## config.mk

```make
export PLATFORM = asap7
export DESIGN_NAME = approx_mult4
export DESIGN_NICKNAME = d
export VERILOG_FILES = /design/src/rtl/approx_mult4.sv
export SDC_FILE = /design/constraint.sdc
export NUM_CORES = 1
export LEC_CHECK = 0
export BUFFER_PORTS_ARGS = -buffer_cell BUFx2_ASAP7_75t_R
export CELL_PAD_IN_SITES_DETAIL_PLACEMENT = 1
export CELL_PAD_IN_SITES_GLOBAL_PLACEMENT = 1
export CORE_ASPECT_RATIO = 0.75
export CORE_MARGIN = 2
export CORE_UTILIZATION = 44
export CORNER = TC
export CTS_BUF_LIST = BUFx8_ASAP7_75t_R
export DETAILED_ROUTE_END_ITERATION = 12
export PLACE_DENSITY = 0.86
export RECOVER_POWER = 100
export SLEW_MARGIN = 30
export SYNTH_ARGS = -nofsm -noshare
export SYNTH_HDL_FRONTEND = slang
export SYNTH_SLANG_ARGS = --single-unit
```

## constraint.sdc

```tcl
# times in ps, capacitances in fF
create_clock -name clk -period 420 [get_ports clk]
set_input_delay 63 -clock clk [delete_from_list [all_inputs] [get_ports clk]]
set_output_delay 63 -clock clk [all_outputs]
set_load 2 [all_outputs]
```

## src/rtl/approx_mult4.sv

```systemverilog
// 4x4 approximate multiplier: OR-merged columns 0..2, exact columns 3..7, one register stage.
// Define APPROX_ERR_MON_EN to add the exact-product error monitor ports and counters.
module approx_mult4 (
  input  logic       clk,
  input  logic       rst_n,
  input  logic [3:0] a,
  input  logic [3:0] b,
  input  logic       in_valid,
  output logic [7:0] result,
  output logic [7:0] result_q,
  output logic       out_valid
`ifdef APPROX_ERR_MON_EN
  ,
  output logic [7:0]  exact_q,
  output logic [7:0]  abs_err_q,
  output logic [15:0] err_sum,
  output logic [8:0]  nz_count
`endif
);

  logic       col0;
  logic       col1;
  logic       col2;
  logic [7:0] hi_sum;

  assign col0 = a[0] & b[0];
  assign col1 = (a[1] & b[0]) | (a[0] & b[1]);
  assign col2 = (a[2] & b[0]) | (a[1] & b[1]) | (a[0] & b[2]);

  // Weight >= 3 partial products summed exactly; the low columns never carry.
  always_comb begin
    hi_sum = '0;
    for (int i = 0; i < 4; i++) begin
      for (int j = 0; j < 4; j++) begin
        if (i + j >= 3)
          hi_sum = hi_sum + (8'(a[j] & b[i]) << (i + j));
      end
    end
  end

  assign result = hi_sum + {5'b0, col2, col1, col0};

  always_ff @(posedge clk or negedge rst_n) begin
    if (!rst_n) begin
      result_q  <= '0;
      out_valid <= 1'b0;
    end else begin
      out_valid <= in_valid;
      if (in_valid)
        result_q <= result;
    end
  end

`ifdef APPROX_ERR_MON_EN
  logic [7:0]  exact;
  logic [7:0]  diff;
  logic [16:0] sum_ext;

  assign exact   = {4'b0, a} * {4'b0, b};
  assign diff    = exact - result;
  assign sum_ext = {1'b0, err_sum} + {9'b0, diff};

  always_ff @(posedge clk or negedge rst_n) begin
    if (!rst_n) begin
      exact_q   <= '0;
      abs_err_q <= '0;
      err_sum   <= '0;
      nz_count  <= '0;
    end else if (in_valid) begin
      exact_q   <= exact;
      abs_err_q <= diff;
      if (exact != 8'd0) begin
        err_sum <= sum_ext[16] ? 16'hffff : sum_ext[15:0];
        if (nz_count != 9'h1ff)
          nz_count <= nz_count + 9'd1;
      end
    end
  end
`endif

endmodule

```

# == Yosys cells after proc, flatten, opt, wreduce, memory -nomap -nowiden ==
# Index checks and enable logic that the tools add are counted.
# W data, S select, Z words.
# classes
n_addsub,10
bitwise,19
# op_table
op,count
$add A8 B6 Y8,2
$and A1 B1 Y1,16
$add A7 B5 Y8,1
$add A8 B3 Y8,1
$add A8 B4 Y8,1
$add A8 B5 Y8,1
$add A8 B7 Y8,1
$add A6 B4 Y7,1
$add A5 B5 Y6,1
$add A4 B4 Y5,1
$or A1 B1 Y1,3
# word_totals
reg_bits,9
inputBits,11
out_inout_bits,17
word_cells,31

# == Longest topological paths before layout ==
# Gate-level depths: netlist of the first run.
# logic_depth
ltp_word,11
ltp_mapped,9
mapped_depth_nobuf,8

# == Least setup slack after synthesis of the first run ==
# No wires, ideal clock.
# synth_timing
kind,input to output
start,input a[3]
end,output result[5]
t_arrival_ps,287.0
required_time_ps,357.0
path_slack_ps,70.0
cell_stages,7
path_buffers,1
path_cell_list,BUFx3 AND2x2 XNOR2x1 XNOR2x2 AND2x2 NAND2x1 FAx1
# synth_via
elab_chain_cells,11
elab_cells_between_ends,13
classes_between,add/sub: 10; bitwise: 3
# synth_lines
item,line_no,rtl
"start, declared",6,"input logic [3:0] a,"
$and A1 B1 Y1,36,hi_sum = hi_sum + (8'(a[j] & b[i]) << (i + j));
$add A4 B4 Y5,36,
$add A5 B5 Y6,36,
$add A6 B4 Y7,36,
$add A7 B5 Y8,36,
$add A8 B6 Y8 *,36,
$add A8 B4 Y8 *,36,
$add A8 B5 Y8 *,36,
$add A8 B6 Y8 *,36,
$add A8 B7 Y8 *,36,
$add A8 B3 Y8 *,41,"assign result = hi_sum + {5'b0, col2, col1, col0};"
"end, declared",9,"output logic [7:0] result,"
# Mark *: on every way between the ends. The rest lies on a longest branch, timed or not.

# == Final worst setup path of the first run ==
# layout_timing
start,input a[2]
end,output result[5]
# layout_via
elab_chain_cells,11
elab_cells_between_ends,16
classes_between,add/sub: 10; bitwise: 6
# layout_lines
item,line_no
$and A1 B1 Y1,36
$add A4 B4 Y5,36
$add A5 B5 Y6,36
$add A6 B4 Y7,36
$add A7 B5 Y8,36
$add A8 B6 Y8,36
$add A8 B4 Y8,36
$add A8 B5 Y8,36
$add A8 B6 Y8,36
$add A8 B7 Y8,36
$add A8 B3 Y8 *,41
# Marks and branches as above.

==> reports/qor.csv, run 1 <==
stage,metric,value,unit
global_route,grt_pass1_wl,461,um
logic_synthesis,syn_area,11.9,um^2
floorplan,core_area,25.7,um^2
clocking,clkTransAtPathRegs,11,ps
logic_synthesis,ys.flop_type,DFFASRHQNx1,
layout,diodes,0,
placed_design,portBuffers,27,
floorplan,die-area,84.9,um^2
outcome,status,"finished, final reports clean",
clocking,htreeDepth,1,
placed_design,gp_congestion,0.493,
worst_setup_path,r2r_cells,2,
clocking,cts.path.max_buffers,2,
drt,first_iter_violations,27,
logic_synthesis,synth_top_area_share,28.8,%
worst_setup_path,worst-path-buf-inv,2,
clocking,cts_tree,done,
logic_synthesis,async_flop_share,100,%
power,switching_share,32.0,%
power,irDropWorstVdd,1.63,mV
clocking,cts_root_buffer,BUFx8,
flow_run,drv_cap,0,
clocking,cts_buffers,3,
worst_setup_path,criticalPathCategory,input port to output port,
logic_synthesis,ys_seq_area_share,28.8,%
power,power_leakage,10.3,nW
worst_setup_path,cp_slowest_stage_delay,54,ps
sta,skew,0,ps
placed_design,postPlaceCellArea,14.2,um^2
worst_setup_path,critPathArrivalTime,323,ps
worst_setup_path,cp_cell_sequence,BUFx2 -> AND2x2 -> XNOR2x1 -> XNOR2x1 -> XOR2x2 -> NAND2x1 -> FAx1 -> BUFx2,
sta,slew_violations,0,
clocking,cts_resized,0,
global_route,track_usage,4.39,%
drt,routedWlPerCell,1.86,um
power,intPower,0.0000683,W
worst_setup_path,critPathTopFamily,XOR/XNOR gates,
logic_synthesis,synth-seq-cells,9,
sta,slew-limit-headroom,74.8,%
worst_hold_path,hold_class,input port to asynchronous set/reset pin,
worst_setup_path,critPathLaunchType,input port,
sta,post-route-min-period,386,ps
sta,finalCritPeriodShare,92.0,%
sta,max_freq,2590,MHz
placed_design,place_hpwl,236,um
power,comb_power_share,38.4,%
worst_setup_path,cp-end-kind,output port,
logic_synthesis,yosysMostFrequentCell,INVx1,
sta,finalHoldViolCount,0,
worst_setup_path,critPathMaxFanout,11,
clocking,cts_setup_buffers,0,
power,clkPwrFrac,34.8,%
global_route,grt_max_degree,12,
global_route,gr-total-overflow,0,
floorplan,io_pins,28,
layout,nets,138,
logic_synthesis,yosys.area.top_type,DFFASRHQNx1,
power,powerDensity,6790,nW/um^2
clocking,cts_hold_buf,0,
drt,ant_nets,0,
layout,finish.utilization,57.6,%
floorplan,fp-row-count,16,
worst_setup_path,required,357,ps
power,power_frac_seq,26.8,%
worst_setup_path,rrSetupSlack,296,ps
floorplan,die_y,8.50,um
drt,route.vias.total,903,
layout,design_area,14.8,um^2
sta,final.setup.tns,0,ps
drt,drc,0,
floorplan,die_w,9.99,um
sta,tightest_slew,80.7,ps
sta,rsz0062_at_grt,no,
drt,via_per_inst,5.75,
worst_setup_path,regToRegEndpoint,result_q[1],
logic_synthesis,syn_avg_cell_area,0.125,um^2
layout,drive_gt1_share,47.2,%
worst_setup_path,r2r-start,result_q[1],
logic_synthesis,synth_commonest_cells,"14 x INVx1, 9 x DFFASRHQNx1, 9 x NAND2x1",
layout,area_growth,24.7,%
sta,finalSetupViolations,0,
drt,totalWireLength,292,um
logic_synthesis,netlist_instances,95,
layout,layout.cells.non_filler,157,
drt,first_pass_iters,2,
clocking,insertion_delay,42,ps
logic_synthesis,synth_cell_types,32,
floorplan,initial_utilization,46.2,%
worst_setup_path,cp_slowest_cell,FAx1,
clocking,cts.sinks,9,
global_route,grt_pass1_vias,955,
power,p_sw,0.0000321,W
placed_design,dp_cells,153,
logic_synthesis,yosys_warnings,1,
logic_synthesis,synth_area_leaders,"DFFASRHQNx1 29%, NAND2x1 6.6%, AND2x2 5.9%",
-- power groups by stage --
stage | Sequential (W) | Combinational (W) | Clock [W]
detailed placement | 0.0000272 | 0.0000391 | 0
CTS | 0.0000270 | 0.0000393 | 0.0000352
floorplan | 0.0000269 | 0.0000289 | 0
global placement | 0.0000272 | 0.0000384 | 0
finish | 0.0000269 | 0.0000386 | 0.0000349
global route | 0.0000271 | 0.0000407 | 0.0000364
-- placed cells by master, fill, tap and decap left out, drive strengths merged --
cell        n
OR3         2
INV        16
NOR3        1
XNOR2       4
TIEHI       9
AO22        1
BUF        30
NAND2       9
NOR2        2
XOR2        4
DFFASRHQN   9
AOI211      1
OR2         3
AND3        1
OA21        5
OR4         1
AND5        1
AND2        9
AND4        3
AO21        6
MAJ         1
AO222       1
AO33        1
OA211       3
FA          1
OAI21       1
-- worst max-delay path by stage --
stage	from	to	slack, ps	depth (start not counted)
final	a[2]	result[5]	34	8
after global routing	a[2]	result[5]	20	8
after CTS	a[2]	result[5]	33	8
after detailed placement	a[2]	result[5]	33	8
after global placement	a[2]	result[5]	41	8
after floorplan	a[3]	result[5]	70	7
-- metrics by stage --
stage                     setup WS (ps)  total power (W)  hold WS, ps
after floorplan                    70.0        0.0000559         41.8
after CTS                          32.9         0.000101         20.7
after global placement             41.2        0.0000656         64.5
after detailed placement           33.3        0.0000663         64.8
after global routing               20.4         0.000104         21.4
final                              33.8         0.000100         19.9
-- state kept, by name, summed over array words and instances, names as in the netlist --
signal     cells
out_valid      1
result_q       8
-- layer usage --
layer  wire, um  share of wire [%]  up-vias  track usage [%]
M1            -                  -      350                -
M2          105                 36      488             8.19
M3          141                 48       45             8.82
M4           23                7.9       20             1.96
M5           22                7.5        0             2.52
M6            0                  0        0                0
M7            0                  0        -                0
-- kinds of logic (layout without fill, tap and decap cells) --
| kind of cell | count (synthesis) | count (layout) | synth area share (%) |
|---|---|---|---|
| XOR/XNOR | 8 | 8 | 11.2 |
| adder cells (fa/ha/maj) | 2 | 2 | 2.83 |
| AO/OA/AOI/OAI | 19 | 19 | 18.0 |
| buffers and inverters | 24 | 46 | 13.2 |
| other | 1 | 9 | 0.369 |
| flip-flops | 9 | 9 | 28.8 |
| AND/OR/NAND/NOR | 32 | 32 | 25.7 |
-- cell type report --
cell class	count	area (um^2)
fillers	213	10.9
multi-input cells	61	6.84
flip-flops and latches	9	3.41
repair buffers	27	1.97
well taps	32	0.933
inverters	15	0.656
clock buffers	3	0.525
tie cells	9	0.394
clock inverters	1	0.0583
Note: power is estimated with default switching activity, not from simulation.
==> run 2, diff against run 1 <==
Settings changed: CTS_BUF_LIST BUFx8_ASAP7_75t_R to BUFx2_ASAP7_75t_R BUFx4_ASAP7_75t_R BUFx8_ASAP7_75t_R.
==> run 2 against run 1 <==
Utilization down 1.2 points. Final cell count unchanged. Cell area down 2.1%. Combinational power about the same. Via count up 3.4%. Critical path type unchanged. Highest routed layer unchanged.
==> reports/qor.csv, run 2 (synthesized netlist as in run 1, its figures left out) <==
stage,metric,value,unit
power,power_leakage,9.83,nW
sta,max_freq,2580,MHz
worst_setup_path,critPathArrivalTime,324,ps
global_route,track_usage,4.37,%
outcome,status,"finished, final reports clean",
sta,final.setup.tns,0,ps
power,powerDensity,5710,nW/um^2
worst_setup_path,required,357,ps
floorplan,die_w,9.99,um
clocking,cts_tree,done,
layout,multi_input_area,6.84,um^2
worst_setup_path,worst-path-buf-inv,2,
worst_setup_path,critPathTopFamily,XOR/XNOR gates,
sta,rsz0062_at_grt,no,
sta,slew-limit-headroom,74.5,%
worst_setup_path,critPathLaunchType,input port,
sta,post-route-min-period,387,ps
clocking,clkTransAtPathRegs,20,ps
sta,finalHoldViolCount,0,
clocking,cts_root_buffer,BUFx2,
global_route,grt_pass1_wl,456,um
flow_run,drv_cap,0,
sta,slew_violations,0,
layout,largest-register,result_q,
drt,ant_nets,0,
layout,largest_reg_flops,8,
sta,finalSetupViolations,0,
sta,skew,0,ps
clocking,cts_resized,0,
worst_hold_path,hold_class,input port to asynchronous set/reset pin,
floorplan,die_y,8.50,um
floorplan,core_area,25.7,um^2
sta,holdWs,16.9,ps
clocking,cts.sinks,9,
floorplan,die-area,84.9,um^2
clocking,insertion_delay,40,ps
drt,drc,0,
layout,layout_commonest_cell,BUFx2,
drt,first_pass_iters,4,
drt,via_per_inst,5.95,
floorplan,io_pins,28,
worst_setup_path,critPathMaxFanout,11,
layout,reg_top3,"result_q x8, out_valid x1",
global_route,grt_max_degree,12,
floorplan,fp-row-count,16,
layout,layout.cells.non_filler,157,
worst_setup_path,cp_slowest_stage_delay,55,ps
layout,drive_gt1_share,47.2,%
worst_setup_path,cp-end-kind,output port,
worst_setup_path,criticalPathCategory,input port to output port,
power,irDropWorstVdd,1.24,mV
drt,totalWireLength,286,um
placed_design,gp_congestion,0.493,
sta,finalCritPeriodShare,92.3,%
worst_setup_path,cp_cell_sequence,BUFx2 -> AND2x2 -> XNOR2x1 -> XNOR2x1 -> XOR2x2 -> NAND2x1 -> FAx1 -> BUFx2,
placed_design,place_hpwl,236,um
clocking,htreeDepth,1,
worst_setup_path,cp_slowest_cell,FAx1,
clocking,cts_buffers,3,
placed_design,portBuffers,27,
sta,worst_slack,32.5,ps
layout,seq_area,3.41,um^2
placed_design,place_ws,33.3,ps
layout,diodes,0,
drt,first_iter_violations,20,
layout,nets,138,
placed_design,dp_cells,153,
floorplan,initial_utilization,46.2,%
layout,fill_cells,217,
global_route,gr-total-overflow,0,
layout,final_cell_mix,"30 x BUFx2, 15 x INVx1, 9 x NAND2x1, 9 x DFFASRHQNx1, 9 x TIEHIx1",
sta,tightest_slew,81.8,ps
clocking,cts_hold_buf,0,
layout,area_growth,22.1,%
drt,route.vias.total,934,
clocking,cts_setup_buffers,0,
global_route,grt_pass1_vias,942,
clocking,cts.path.max_buffers,2,
drt,routedWlPerCell,1.82,um
run 2: cell count changes in the layout (fill, tap and decap cells not counted):
cell,previous run,this run
BUFx2,27,30
BUFx8,3,0
run 2: cell type report:
class | instances | area share, %
repair buffers | 27 | 13.6
multi-input cells | 61 | 47.2
well taps | 32 | 6.45
tie cells | 9 | 2.72
clock buffers | 3 | 1.51
clock inverters | 1 | 0.403
inverters | 15 | 4.53
flip-flops and latches | 9 | 23.6
run 2: power breakdown:
part / internal, W / leakage, nW / total (W) / switching (W)
clock: 0.00000789 / 0.256 / 0.0000174 / 0.00000955
combinational: 0.0000189 / 8.00 / 0.0000385 / 0.0000196
sequential: 0.0000246 / 1.58 / 0.0000267 / 0.00000214
run 2: worst reg2reg max path: cells and delay by family, from the launching register on:
| family | cells | stage delay (ps) |
|---|---|---|
| compound gates | 1 | 24 |
| flops | 1 | 67 |
| simple gates | 1 | 19 |
run 2: worst paths after layout:
path	cells past startpoint	slack, ps	from	to
max	8	33	a[2]	result[5]
min	1	17	rst_n	result_q[6]
max reg2reg	2	295	result_q[1]	result_q[1]
min reg2reg	2	69	result_q[5]	result_q[5]
max in group asynchronous	1	388	rst_n	result_q[4]
min in group clk	1	32	in_valid	out_valid
run 2: routing by layer:
layer | vias up | GRT usage (%) | wire length [um]
M2 | 508 | 8.69 | 106
M4 | 17 | 2.11 | 26
M5 | 0 | 2.57 | 23
M6 | 0 | 0 | 0
M3 | 59 | 8.10 | 130
M7 | - | 0 | 0
M1 | 350 | - | -
run 2: per-stage QoR:
stage               utilization (%)  total power, W  area [um^2]
floorplan                         -       0.0000559         12.2
global placement               55.4       0.0000656         14.2
detailed placement             55.4       0.0000663         14.2
CTS                            56.5       0.0000837         14.5
global route                   56.4       0.0000862         14.5
finish                         56.4       0.0000826         14.5
==> run 3, diff against run 2 <==
Settings changed: CAP_MARGIN set to 20, CORE_UTILIZATION 44 to 42, CTS_BUF_LIST BUFx2_ASAP7_75t_R BUFx4_ASAP7_75t_R BUFx8_ASAP7_75t_R to BUFx8_ASAP7_75t_R BUFx16f_ASAP7_75t_R, PLACE_DENSITY 0.86 to 0.83.
==> run 3 against run 2 <==
Combinational power barely moved. Sequential cell count is the same. Sequential share of layout area fell by 0.49 points. Clock-buffer cell count is the same. Wire length is 1.0% higher. Largest power group unchanged.
==> reports/qor.csv, run 3 (synthesized netlist as in run 1, its figures left out) <==
stage,metric,value,unit
outcome,status,"finished, final reports clean",
clocking,cts_hold_buf,0,
layout,largest-register,result_q,
clocking,cts_setup_buffers,0,
clocking,cts_buffers,3,
layout,area_growth,24.7,%
floorplan,die_w,10.1,um
worst_setup_path,startpoint,a[2],
sta,final.setup.tns,0,ps
drt,via_per_inst,5.83,
layout,drive_gt1_share,47.2,%
drt,drc,0,
power,switching_share,32.1,%
sta,slew_violations,0,
layout,reg_top3,"result_q x8, out_valid x1",
global_route,grt_pass1_wl,469,um
worst_setup_path,r2r-start,result_q[1],
worst_setup_path,cp-end-kind,output port,
placed_design,portBuffers,27,
sta,post-route-min-period,386,ps
drt,ant_nets,0,
power,powerDensity,6800,nW/um^2
sta,slew-limit-headroom,73.5,%
power,p_sw,0.0000322,W
sta,rsz0062_at_grt,no,
power,irDropWorstVdd,1.85,mV
global_route,track_usage,4.23,%
floorplan,initial_utilization,45.4,%
layout,final_cell_mix,"27 x BUFx2, 15 x INVx1, 9 x NAND2x1, 9 x DFFASRHQNx1, 9 x TIEHIx1",
layout,layout.cells.non_filler,157,
floorplan,die-area,87.2,um^2
power,power_leakage,10.3,nW
drt,totalWireLength,289,um
floorplan,core_area,26.1,um^2
clocking,cts.path.max_buffers,2,
floorplan,die_y,8.60,um
clocking,cts.sinks,9,
drt,route.vias.total,915,
clocking,clkTransAtPathRegs,11,ps
worst_setup_path,required,357,ps
sta,tightest_slew,84.9,ps
worst_hold_path,hold_class,input port to asynchronous set/reset pin,
drt,first_iter_violations,18,
drt,routedWlPerCell,1.84,um
worst_setup_path,critPathLaunchType,input port,
worst_setup_path,critPathMaxFanout,11,
clocking,htreeDepth,1,
worst_setup_path,r2r_cells,2,
layout,layout_commonest_cell,BUFx2,
power,power_frac_seq,26.7,%
global_route,grt_pass1_vias,951,
layout,nets,138,
power,comb_power_share,38.6,%
placed_design,place_ws,36.2,ps
placed_design,dp_cells,153,
floorplan,fp-row-count,16,
layout,largest_reg_flops,8,
floorplan,io_pins,28,
sta,skew,0,ps
sta,finalSetupViolations,0,
power,clkPwrFrac,34.7,%
layout,finish.utilization,56.6,%
worst_setup_path,rrSetupSlack,297,ps
worst_setup_path,criticalPathCategory,input port to output port,
layout,diodes,0,
clocking,cts_tree,done,
sta,finalCritPeriodShare,91.9,%
power,intPower,0.0000683,W
clocking,cts_root_buffer,BUFx8,
sta,finalHoldViolCount,0,
placed_design,place_hpwl,244,um
sta,worst_slack,34.2,ps
clocking,insertion_delay,42,ps
worst_setup_path,regToRegEndpoint,result_q[1],
drt,first_pass_iters,2,
global_route,grt_max_degree,12,
placed_design,gp_congestion,0.496,
sta,max_freq,2590,MHz
worst_setup_path,critPathArrivalTime,323,ps
global_route,gr-total-overflow,0,
clocking,cts_resized,0,
flow_run,drv_cap,0,
-- run 3: how the worst max path moves through the flow --
stage / to / slack, ps / depth (start not counted)
4_1_cts: result[6] / 35 / 9
6_report: result[5] / 34 / 8
5_1_grt: result[5] / 23 / 8
3_3_place_gp: result[5] / 40 / 8
3_5_place_dp: result[5] / 36 / 8
2_1_floorplan: result[5] / 70 / 7
-- run 3: layer usage --
layer | vias to the layer above | wire, um | GRT usage [%]
M6 | 0 | 0 | 0
M1 | 350 | - | -
M3 | 56 | 145 | 8.57
M4 | 18 | 29 | 2.18
M2 | 491 | 97 | 7.83
M5 | 0 | 17 | 1.98
M7 | - | 0 | 0
-- run 3: layout make-up --
cell class              count  area [um^2]
fillers                   201         11.3
multi-input cells          61         6.84
flip-flops and latches      9         3.41
repair buffers             27         1.97
well taps                  32        0.933
inverters                  15        0.656
clock buffers               3        0.525
tie cells                   9        0.394
clock inverters             1       0.0583
-- run 3: power groups by stage --
stage	Sequential, W	Combinational, W	Clock, W
floorplan	0.0000269	0.0000289	0
global placement	0.0000272	0.0000385	0
detailed placement	0.0000272	0.0000393	0
CTS	0.0000269	0.0000395	0.0000353
global route	0.0000271	0.0000410	0.0000361
finish	0.0000268	0.0000388	0.0000349
-- run 3: metrics by stage --
stage,instance area [um^2],power (W),hold slack [ps]
6_report,14.8,0.000101,20.7
5_1_grt,14.8,0.000104,22.1
4_1_cts,14.8,0.000102,21.4
3_5_place_dp,14.2,0.0000665,65.1
3_3_place_gp,14.2,0.0000656,64.6
2_1_floorplan,12.2,0.0000559,41.8
-- run 3: critical path: stages --
cell     delay, ps
BUFx2           29
AND2x2          34
XNOR2x1         26
XNOR2x1         29
XOR2x2          34
NAND2x1         19
FAx1            54
BUFx2           33
